<file path="config.mk">
export PLATFORM = asap7
export DESIGN_NAME = spike_event_logger
export DESIGN_NICKNAME = d
export VERILOG_FILES = /design/src/rtl/spike_log_pkg.sv /design/src/rtl/spike_log_fifo.sv /design/src/rtl/spike_event_logger.sv
export SDC_FILE = /design/constraint.sdc
export NUM_CORES = 1
export LEC_CHECK = 0
export BUFFER_PORTS_ARGS = -buffer_cell BUFx2_ASAP7_75t_R
export CORE_MARGIN = 1.5
export CORE_UTILIZATION = 50
export CORNER = BC
export DETAILED_ROUTE_END_ITERATION = 6
export MAX_ROUTING_LAYER = M5
export PLACE_DENSITY = 0.7
export REMOVE_ABC_BUFFERS = 1
export SLEW_MARGIN = 30
export SYNTH_ARGS = -nofsm -noshare
export SYNTH_HDL_FRONTEND = slang
export SYNTH_SLANG_ARGS = --single-unit
</file>
<file path="constraint.sdc">
# times in ps, capacitances in fF
create_clock -name clk -period 270 [get_ports clk]
set_input_delay 54 -clock clk [delete_from_list [all_inputs] [get_ports clk]]
set_output_delay 54 -clock clk [all_outputs]
set_load 3 [all_outputs]
</file>
<file path="src/rtl/spike_log_pkg.sv">
// spike_log_pkg: shared constants and the event record type for the spike
// event logger.
//
// Contents:
//   TS_WIDTH_DEF / DEPTH_DEF / VMEM_WIDTH_DEF  default sizes
//   SAT_MAX        saturation ceiling for the 8-bit counters
//   spike_event_t  one FIFO record: timestamp, plus the pre-spike membrane
//                  value when SPIKE_LOG_VMEM_EN is defined
//   sat_inc        saturating 8-bit increment helper
//
// Optional feature macro: SPIKE_LOG_VMEM_EN (adds the vmem field).
package spike_log_pkg;

    localparam int TS_WIDTH_DEF   = 12;
    localparam int DEPTH_DEF      = 8;
    localparam int VMEM_WIDTH_DEF = 16;

    localparam logic [7:0] SAT_MAX = 8'hFF;

    // Record widths follow the package defaults; the top-level TS_WIDTH and
    // VMEM_WIDTH parameters default to the same values.
    typedef struct packed {
        logic [TS_WIDTH_DEF-1:0]   ts;
`ifdef SPIKE_LOG_VMEM_EN
        logic [VMEM_WIDTH_DEF-1:0] vmem;
`endif
    } spike_event_t;

    function automatic logic [7:0] sat_inc(input logic [7:0] value, input logic inc);
        return (inc && (value != SAT_MAX)) ? value + 8'd1 : value;
    endfunction

endpackage

</file>
<file path="src/rtl/spike_log_fifo.sv">
// spike_log_fifo: synchronous show-ahead FIFO of spike_event_t records.
//
// Ports:
//   clk, rst  clock and asynchronous active-high reset
//   push      write din this cycle (ignored when full unless popping too)
//   din       record to write
//   pop       consume the head record (ignored when empty)
//   dout      head record, zero while empty
//   full      level == DEPTH
//   empty     level == 0
//   level     occupancy, 0..DEPTH
//
// Pointers are $clog2(DEPTH) bits and wrap naturally (DEPTH is a power of
// two); fullness comes from the separate occupancy counter.
module spike_log_fifo
    import spike_log_pkg::*;
#(
    parameter int DEPTH = DEPTH_DEF
) (
    input  logic                     clk,
    input  logic                     rst,
    input  logic                     push,
    input  spike_event_t             din,
    input  logic                     pop,
    output spike_event_t             dout,
    output logic                     full,
    output logic                     empty,
    output logic [$clog2(DEPTH):0]   level
);

    localparam int AW = $clog2(DEPTH);

    spike_event_t          mem [DEPTH];
    logic [AW-1:0]         wr_ptr;
    logic [AW-1:0]         rd_ptr;
    logic [AW:0]           count;
    logic                  push_ok;
    logic                  pop_ok;

    assign full    = (count == (AW+1)'(DEPTH));
    assign empty   = (count == '0);
    assign pop_ok  = pop && !empty;
    // When full, a simultaneous pop frees the head slot; the write lands in
    // that same slot (wr_ptr == rd_ptr) after the head has been consumed.
    assign push_ok = push && (!full || pop_ok);
    assign level   = count;

    // Gating on empty keeps stale RAM contents off the outputs after reset.
    assign dout = empty ? '0 : mem[rd_ptr];

    always_ff @(posedge clk) begin
        if (push_ok) begin
            mem[wr_ptr] <= din;
        end
    end

    always_ff @(posedge clk or posedge rst) begin
        if (rst) begin
            wr_ptr <= '0;
            rd_ptr <= '0;
            count  <= '0;
        end else begin
            if (push_ok) begin
                wr_ptr <= wr_ptr + 1'b1;
            end
            if (pop_ok) begin
                rd_ptr <= rd_ptr + 1'b1;
            end
            case ({push_ok, pop_ok})
                2'b10:   count <= count + 1'b1;
                2'b01:   count <= count - 1'b1;
                default: count <= count;
            endcase
        end
    end

endmodule

</file>
<file path="src/rtl/spike_event_logger.sv">
// spike_event_logger: timestamps LIF-core spikes into a show-ahead FIFO
// drained by valid/ready, tracks dropped spikes, and reports a windowed
// spike-rate count.
//
// Ports:
//   clk, rst     clock, asynchronous active-high reset
//   enable       global enable; low holds ts/window counters, ignores spikes
//   spike_in     spike pulse, sampled each cycle
//   v_mem_in     membrane potential (used only with SPIKE_LOG_VMEM_EN)
//   ev_valid     head event present
//   ev_ready     consumer accepts head event
//   ev_ts        head event timestamp
//   ev_vmem      head event pre-spike membrane (0 without SPIKE_LOG_VMEM_EN)
//   ev_level     FIFO occupancy
//   overflow     sticky drop flag
//   clear_ovf    clears overflow and drop_cnt (a same-cycle drop wins)
//   drop_cnt     saturating dropped-spike count
//   rate_count   spikes in the last completed window, saturating
//   rate_valid   one-cycle pulse when rate_count updates
//
// Optional feature macro: SPIKE_LOG_VMEM_EN.
module spike_event_logger
    import spike_log_pkg::*;
#(
    parameter int TS_WIDTH   = TS_WIDTH_DEF,
    parameter int DEPTH      = DEPTH_DEF,
    parameter int VMEM_WIDTH = VMEM_WIDTH_DEF,
    parameter int WINDOW     = 256
) (
    input  logic                    clk,
    input  logic                    rst,
    input  logic                    enable,
    input  logic                    spike_in,
    input  logic [VMEM_WIDTH-1:0]   v_mem_in,
    output logic                    ev_valid,
    input  logic                    ev_ready,
    output logic [TS_WIDTH-1:0]     ev_ts,
    output logic [VMEM_WIDTH-1:0]   ev_vmem,
    output logic [$clog2(DEPTH):0]  ev_level,
    output logic                    overflow,
    input  logic                    clear_ovf,
    output logic [7:0]              drop_cnt,
    output logic [7:0]              rate_count,
    output logic                    rate_valid
);

    localparam int WW = $clog2(WINDOW);
    localparam logic [WW-1:0] WIN_LAST = WW'(WINDOW - 1);

    logic [TS_WIDTH-1:0] ts;
    logic [WW-1:0]       win_cnt;
    logic [7:0]          spike_acc;
    logic [7:0]          acc_next;

    logic                push_req;
    logic                pop_eff;
    logic                drop;
    logic                fifo_full;
    logic                fifo_empty;
    spike_event_t        push_ev;
    spike_event_t        head_ev;

    assign push_req = enable && spike_in;
    assign pop_eff  = ev_ready && !fifo_empty;
    // Dropped only when full and the head is not leaving this cycle.
    assign drop     = push_req && fifo_full && !pop_eff;
    assign acc_next = sat_inc(spike_acc, spike_in);

    assign ev_valid = !fifo_empty;
    assign ev_ts    = head_ev.ts;

`ifdef SPIKE_LOG_VMEM_EN
    // Membrane sampled one enabled cycle earlier: the core resets v_mem on
    // the spiking cycle, so the previous sample is the pre-fire value.
    logic [VMEM_WIDTH-1:0] vmem_prev;

    always_ff @(posedge clk or posedge rst) begin
        if (rst) begin
            vmem_prev <= '0;
        end else if (enable) begin
            vmem_prev <= v_mem_in;
        end
    end

    always_comb begin
        push_ev      = '0;
        push_ev.ts   = ts;
        push_ev.vmem = vmem_prev;
    end

    assign ev_vmem = head_ev.vmem;
`else
    logic unused_vmem;
    assign unused_vmem = ^v_mem_in;

    always_comb begin
        push_ev    = '0;
        push_ev.ts = ts;
    end

    assign ev_vmem = '0;
`endif

    spike_log_fifo #(
        .DEPTH (DEPTH)
    ) u_fifo (
        .clk   (clk),
        .rst   (rst),
        .push  (push_req && !drop),
        .din   (push_ev),
        .pop   (pop_eff),
        .dout  (head_ev),
        .full  (fifo_full),
        .empty (fifo_empty),
        .level (ev_level)
    );

    // Drop tracking.
    always_ff @(posedge clk or posedge rst) begin
        if (rst) begin
            overflow <= 1'b0;
            drop_cnt <= '0;
        end else if (drop) begin
            overflow <= 1'b1;
            drop_cnt <= clear_ovf ? 8'd1 : sat_inc(drop_cnt, 1'b1);
        end else if (clear_ovf) begin
            overflow <= 1'b0;
            drop_cnt <= '0;
        end
    end

    // Timestamp and rate window; everything here freezes while enable is low.
    always_ff @(posedge clk or posedge rst) begin
        if (rst) begin
            ts         <= '0;
            win_cnt    <= '0;
            spike_acc  <= '0;
            rate_count <= '0;
            rate_valid <= 1'b0;
        end else begin
            rate_valid <= 1'b0;
            if (enable) begin
                ts <= ts + 1'b1;
                if (win_cnt == WIN_LAST) begin
                    rate_count <= acc_next;
                    rate_valid <= 1'b1;
                    win_cnt    <= '0;
                    spike_acc  <= '0;
                end else begin
                    win_cnt   <= win_cnt + 1'b1;
                    spike_acc <= acc_next;
                end
            end
        end
    end

endmodule

</file>
==> out/metrics.yaml, run 1 <==
run_status:
  status: "finished with violations"
  violations: "negative setup slack"
floorplan:
  die_w_um: 18.20
  die_area_um2: 331.3
  die_y_um: 18.20
  io_pins: 73
  start_util_pct: 51.29
  core_area_um2: 225.3
  fp-row-count: 55
worst_setup_path:
  crit_path_end_kind: "output port"
  critPathTopFamily: "buffers and inverters"
  r2r_end: "u_fifo.mem[1][8]"
  reg2reg_slack_ps: 54
  cp_data_required_time_ps: 216
  crit_path_start_kind: "flop"
  cp_num_buf_inv: 3
  crit_chain: "BUFx3 -> BUFx10 -> NAND2x1 -> OA211x2 -> OR3x1 -> AND3x1 -> BUFx2"
  critical_path_peak_fanout: 41
  critPathArrivalTime_ps: 249
  cp.depth: 7
  crit_start: "u_fifo.rd_ptr[0]"
  max_stage_delay_ps: 44
  cp-endpoint: "ev_ts[11]"
  critPathSlowestCell: "DFFASRHQNx1"
  r2r-start: "u_fifo.level[3]"
  crit_type: "reg -> out"
  ff2ff_path_depth: 6
timing:
  skew_ps: 4.702
  max_slew_margin_pct: 58.97
  fin_tns_setup_ps: -357.8
  hold_violations: 0
  post-route-period-util_pct: 112.3
  grt_setup_unrepaired: "true"
  fin_ws_ps: -33.09
  slew_viol_final: 0
  worst_pin_slew_ps: 131.3
  fin_crit_ps: 303.1
  max_freq_mhz: 3299
  setup_viol: 12
placed_design:
  hpwl_mm: 1.490
  place_ws_ps: 25.88
  gp_congestion: 0.6055
  placedInstanceArea_um2: 121.0
  portBuffers: 40
cells_and_area:
  finalNetCount: 970
  n_antenna_cell: 0
  synthToLayoutAreaGrowth_pct: 12.34
  stdcell_area_um2: 129.8
  drive_gt1_share_pct: 26.35
routing:
  via_count: 7901
  wirelength_mm: 2.295
  drt_iter0_markers: 151
  drc: 0
  avgViaCountPerCell: 7.384
  wl_m2_um: 877
  drt_pass1_iterations: 3
  route.m4.wl_um: 186
  routedWlPerCell_um: 2.145
  drtAntennaViolNets: 0
  route.m3.wl_mm: 1.163
  routed.top_layer: "M5"
clock_network:
  cts_buffers: 17
  clk_pin_slew_worst_paths_ps: 13
  cts_max_level: 4
  clockBufferDepth: 2
  clock_latency_ps: 64
  clock_sinks: 152
  cts_tree: "done"
  ctsRootBufferMaster: "BUFx4"
yosys:
  synthDistinctLibCells: 39
  ys_ff_latch: 152
  yosys-top-cells-area: "DFFHQNx1, DFFASRHQNx1, AOI21x1"
  synth_top_area_share_pct: 24.22
  synth_ff_type: "DFFHQNx1"
  ys_warn_count: 1
  netlist.top_cell.by_area: "DFFHQNx1"
  seq_area_frac_synth_pct: 42.59
  mappedNetlistArea_um2: 115.6
  postSynth.asyncResetShare_pct: 36.84
  syn_area_per_cell_um2: 0.1352
  syn-instance-count: 855
flow_run:
  cap_violations: 0
pwr:
  p_per_area_nw_per_um2: 38080
  leakage_nw: 75.09
  ir_worst_vdd_mv: 11.96
grt:
  grt_max_degree: 57
  grt_pass1_wl_mm: 3.636
  grt_overflow: 0
  grt_pass1_vias: 7209
  grt_util_all_layers_pct: 11.19
worst_hold_path:
  hp-class: "in -> reg"
==> Yosys cell counts, drive strengths merged (12+ instances only) <==
master / count
AND2: 12
AND3: 111
AO21: 18
AOI21: 98
BUF: 89
DFFASRHQN: 56
DFFHQN: 96
INV: 90
NAND2: 58
NOR2: 14
OA21: 18
OA211: 54
OAI21: 17
OR3: 45
OR4: 19
XOR2: 13
==> registers in the layout, summed over array words and instances, names as in the netlist <==
signal,cells
drop_cnt,8
overflow,1
push_ev,12
rate_count,8
rate_valid,1
spike_acc,8
u_fifo.level,4
u_fifo.mem,96
u_fifo.rd_ptr,3
u_fifo.wr_ptr,3
win_cnt,8
==> where the power goes <==
group          switching [mW]  total (mW)  internal (mW)
Sequential              0.393        1.88           1.49
Clock                   0.370       0.893          0.524
Combinational            1.05        2.17           1.12
Total                    1.81        4.94           3.13
==> tightest hold or removal path, cell delays in order <==
cell and delay, ps:
BUFx2 10, BUFx2 16, AOI21x1 7
==> per-stage QoR <==
| stage | util [%] | total power [mW] | hold slack (ps) | cells |
|---|---|---|---|---|
| 5_1_grt | 57.62 | 5.096 | 10.33 | 1070 |
| 2_1_floorplan | - | 3.442 | 35.19 | 836 |
| 4_1_cts | 57.62 | 4.953 | 9.513 | 1070 |
| 6_report | 57.62 | 4.944 | 12.62 | 1070 |
| 3_3_place_gp | 53.70 | 3.873 | 35.86 | 1024 |
| 3_5_place_dp | 53.70 | 3.898 | 36.20 | 1024 |
==> cell type report <==
class	instances	area [µm²]
well taps	110	3.208
clock buffers	22	4.739
tie cells	72	3.149
clock inverters	10	1.371
multi-input cells	522	54.76
repair buffers	92	9.419
fillers	1204	95.50
inverters	90	3.966
flip-flops and latches	152	49.22
==> logic make-up (layout without fill, tap and decap cells) <==
kind of cell,count (synthesis),count (layout),synth area share [%]
DFF,152,152,42.59
AOI/OAI and AO/OA,213,213,21.31
xor gates and xnor gates,24,24,3.330
adders and majority gates,1,1,0.1766
buffers and inverters,179,214,10.00
and+or+nand+nor,284,284,22.52
other,2,72,0.07569
==> layer usage <==
| layer | track usage (%) | up-vias |
|---|---|---|
| M1 | - | 3008 |
| M2 | 19.87 | 4396 |
| M3 | 17.78 | 435 |
| M4 | 1.680 | 62 |
| M5 | 2.456 | 0 |
| M6 | - | 0 |
| M7 | - | - |
==> worst min path at each step <==
stage,startpoint,endpoint,slack (ps),cells after the start
2_1_floorplan,u_fifo.mem[1][11],u_fifo.mem[1][11],35,1
6_report,clear_ovf,drop_cnt[4],13,3
3_5_place_dp,u_fifo.mem[7][3],u_fifo.mem[7][3],36,1
5_1_grt,clear_ovf,drop_cnt[4],10,3
3_3_place_gp,u_fifo.mem[5][3],u_fifo.mem[5][3],36,1
4_1_cts,clear_ovf,drop_cnt[4],10,3
==> placed cells by master, fill, tap and decap left out, types with 5 or more instances in the layout <==
cell	n
INVx1	89
BUFx3	43
BUFx2	34
AND3x1	111
AOI21x1	98
AO21x1	18
DFFASRHQNx1	56
NAND2x1	53
OAI21x1	17
TIELOx1	16
OA21x2	18
OR4x1	19
BUFx10	17
XOR2x2	13
OR3x1	45
XNOR2x2	11
AND2x2	11
BUFx6f	7
OA211x2	54
DFFHQNx1	96
AND4x1	7
TIEHIx1	56
NOR2x1	13
NAND2x2	5
OR2x2	10
==> what timing repair did <==
item                                   CTS  global route
cloned                                   4             0
hold buffers                             1             0
resized for setup                       19             0
setup endpoints to repair               12            12
pin swaps                                4             0
setup buffers                            9             0
endpoints found under the hold margin    2             0
No activity file was read; power rests on OpenSTA's default activity.
==> run 2, diff against run 1 <==
--- a/config.mk
+++ b/config.mk
@@ -6,13 +6,16 @@
 export NUM_CORES = 1
 export LEC_CHECK = 0
 export BUFFER_PORTS_ARGS = -buffer_cell BUFx2_ASAP7_75t_R
+export CELL_PAD_IN_SITES_DETAIL_PLACEMENT = 1
+export CELL_PAD_IN_SITES_GLOBAL_PLACEMENT = 2
 export CORE_MARGIN = 1.5
-export CORE_UTILIZATION = 50
+export CORE_UTILIZATION = 41
 export CORNER = BC
 export DETAILED_ROUTE_END_ITERATION = 6
 export MAX_ROUTING_LAYER = M5
-export PLACE_DENSITY = 0.7
+export PLACE_DENSITY = 0.82
 export REMOVE_ABC_BUFFERS = 1
+export SKIP_LAST_GASP = 1
 export SLEW_MARGIN = 30
 export SYNTH_ARGS = -nofsm -noshare
 export SYNTH_HDL_FRONTEND = slang
==> run 2 against run 1 <==
Against the previous run:
- the flow still finishes with violations (negative setup slack)
- core utilization fell by 10 points
- design area rose by 0.81%
- clock skew rose by 3.6 ps
- power barely moved
- clock-buffer cell count shrank 3
- register-to-register slack worse by 9 ps
- via count is 0.53% lower
- global-route usage down 1.0 points
- fmax increased by 1.4%
- highest routed layer unchanged
==> out/metrics.yaml, run 2 (synthesis gave the netlist of run 1 again) <==
worst_setup_path:
  crit_path_start_kind: "flop"
  ff2ff_path_depth: 5  # -1
  critical_path_peak_fanout: 14  # -66%
  critPathArrivalTime_ps: 245  # -4 ps
  crit_path_end_kind: "output port"
  cp_data_required_time_ps: 216  # about the same
  crit_type: "reg -> out"
timing:
  setup_viol: 12  # unchanged
  slew_viol_final: 0  # unchanged
  worst_pin_slew_ps: 146.9  # +15.64 ps
  post-route-period-util_pct: 110.7  # -1.5 points
  hold_violations: 0  # unchanged
  skew_ps: 8.316  # +3.615 ps
  fin_crit_ps: 299.0  # -4.121 ps
  fin_tns_setup_ps: -309.4  # +48.44 ps
  max_slew_margin_pct: 54.08  # -4.9 points
  fin_ws_ps: -28.97  # +4.120 ps
  max_freq_mhz: 3345  # +1.4%
  grt_setup_unrepaired: "true"
routing:
  drt_iter0_markers: 172  # +14%
  wirelength_mm: 2.425  # +5.7%
  route.m4.wl_um: 135  # -27%
  routedWlPerCell_um: 2.247  # +4.8%
  drt_pass1_iterations: 4  # +1
  wl_m2_um: 975  # +11%
  drc: 0  # unchanged
  routed.top_layer: "M5"
  route.m3.wl_mm: 1.250  # +7.5%
  drtAntennaViolNets: 0  # unchanged
  avgViaCountPerCell: 7.284  # -1.4%
  via_count: 7859  # -0.53%
run_status:
  status: "finished with violations"
  violations: "negative setup slack"
clock_network:
  cts_tree: "done"
  clock_latency_ps: 66  # +3 ps
  clockBufferDepth: 2  # unchanged
  cts_max_level: 4  # unchanged
  clock_sinks: 152  # unchanged
  clk_pin_slew_worst_paths_ps: 13  # about the same
  cts_buffers: 17  # unchanged
  ctsRootBufferMaster: "BUFx4"
floorplan:
  die_area_um2: 391.6  # +18%
  die_y_um: 19.79  # +8.7%
  start_util_pct: 41.92  # -9.4 points
  core_area_um2: 275.7  # +22%
  fp-row-count: 61  # +11%
  die_w_um: 19.79  # +8.7%
  io_pins: 73  # unchanged
cells_and_area:
  largest_register_ffs: 96  # unchanged
  drive_gt1_share_pct: 26.12  # -0.23 points
  synthToLayoutAreaGrowth_pct: 13.25
  multiInputGateArea_um2: 54.70  # -0.11%
  finalNetCount: 967  # -0.31%
  layout_commonest_cell: "AND3x1"
  layout_common_cells: "AND3x1, AOI21x1, DFFHQNx1, INVx1"
  n_antenna_cell: 0  # unchanged
  regArea_um2: 49.22  # unchanged
  fill_cells: 1760  # +46%
  largest-register: "u_fifo.mem"
flow_run:
  cap_violations: 0  # unchanged
pwr:
  leakage_nw: 74.79  # -0.40%
  ir_worst_vdd_mv: 10.21  # -15%
  p_per_area_nw_per_um2: 37750  # -0.86%
  p_total_mw: 4.941  # about the same
grt:
  grt_overflow: 0  # unchanged
  grt_pass1_vias: 7537  # +4.5%
  grt_max_degree: 57  # unchanged
  grt_pass1_wl_mm: 3.899  # +7.2%
  grt_util_all_layers_pct: 10.18  # -1.0 points
placed_design:
  portBuffers: 40  # unchanged
  hpwl_mm: 1.624  # +9.0%
  gp_congestion: 0.5793  # -4.3%
worst_hold_path:
  hp-class: "in -> reg"
  holdPathStages: 3  # unchanged
## run 2: path summary, 6_finish.rpt
path                            slack [ps]              from          endpoint
worst min register to register          36  u_fifo.mem[1][3]  u_fifo.mem[1][3]
max in group asynchronous              201               rst        push_ev[9]
min in group asynchronous               20               rst     rate_count[6]
worst max-delay path                   -29  u_fifo.rd_ptr[0]          ev_ts[6]
worst max register to register          45   u_fifo.level[3]  u_fifo.mem[3][0]
worst min-delay path                    11         clear_ovf       drop_cnt[7]
## run 2: what timing repair did
action	in CTS	in global routing
gates cloned	5	0
hold endpoints to repair	2	0
pin swaps	13	3
setup buffers	5	0
hold buffers	1	0
setup endpoints to repair	12	13
gates resized for setup	29	1
## run 2: critical path: stages (launching register included)
cell	delay, ps
DFFASRHQNx1	46
BUFx6f	20
BUFx6f	15
BUFx16f	17
OA211x2	23
OR3x1	22
AND3x1	15
BUFx3	16
## run 2: layer usage
metal | GRT usage [%] | up-vias
M7 | - | -
M6 | - | 0
M5 | 2.025 | 0
M4 | 1.687 | 57
M3 | 16.62 | 300
M2 | 17.52 | 4500
M1 | - | 3002
## run 2: through the flow
step | instance area [µm²] | instances | util, % | hold slack, ps | setup WS, ps
after detailed placement | 121.4 | 1037 | 44.03 | 36.26 | 26.92
after floorplan | 111.0 | 836 | - | 35.19 | -133.7
final | 130.9 | 1079 | 47.47 | 11.34 | -28.97
after global placement | 121.4 | 1037 | 44.03 | 35.91 | 27.65
after global routing | 130.9 | 1079 | 47.47 | 6.883 | -40.53
after CTS | 131.0 | 1080 | 47.51 | 9.745 | -28.23
## run 2: cell type report
| type | instances | share of cell area, % |
|---|---|---|
| Multi-Input combinational cell | 522 | 41.80 |
| Clock buffer | 19 | 3.242 |
| Sequential cell | 152 | 37.61 |
| Clock inverter | 13 | 2.228 |
| Inverter | 90 | 3.041 |
| Timing Repair Buffer | 89 | 6.962 |
| Tap cell | 122 | 2.718 |
| Tie cell | 72 | 2.406 |
## run 2: report_power, final
part	internal (mW)	total [mW]	switching, mW	leakage [nW]
combinational	1.11	2.16	1.05	49.5
clock	0.491	0.903	0.411	5.31
sequential	1.49	1.88	0.393	20.0
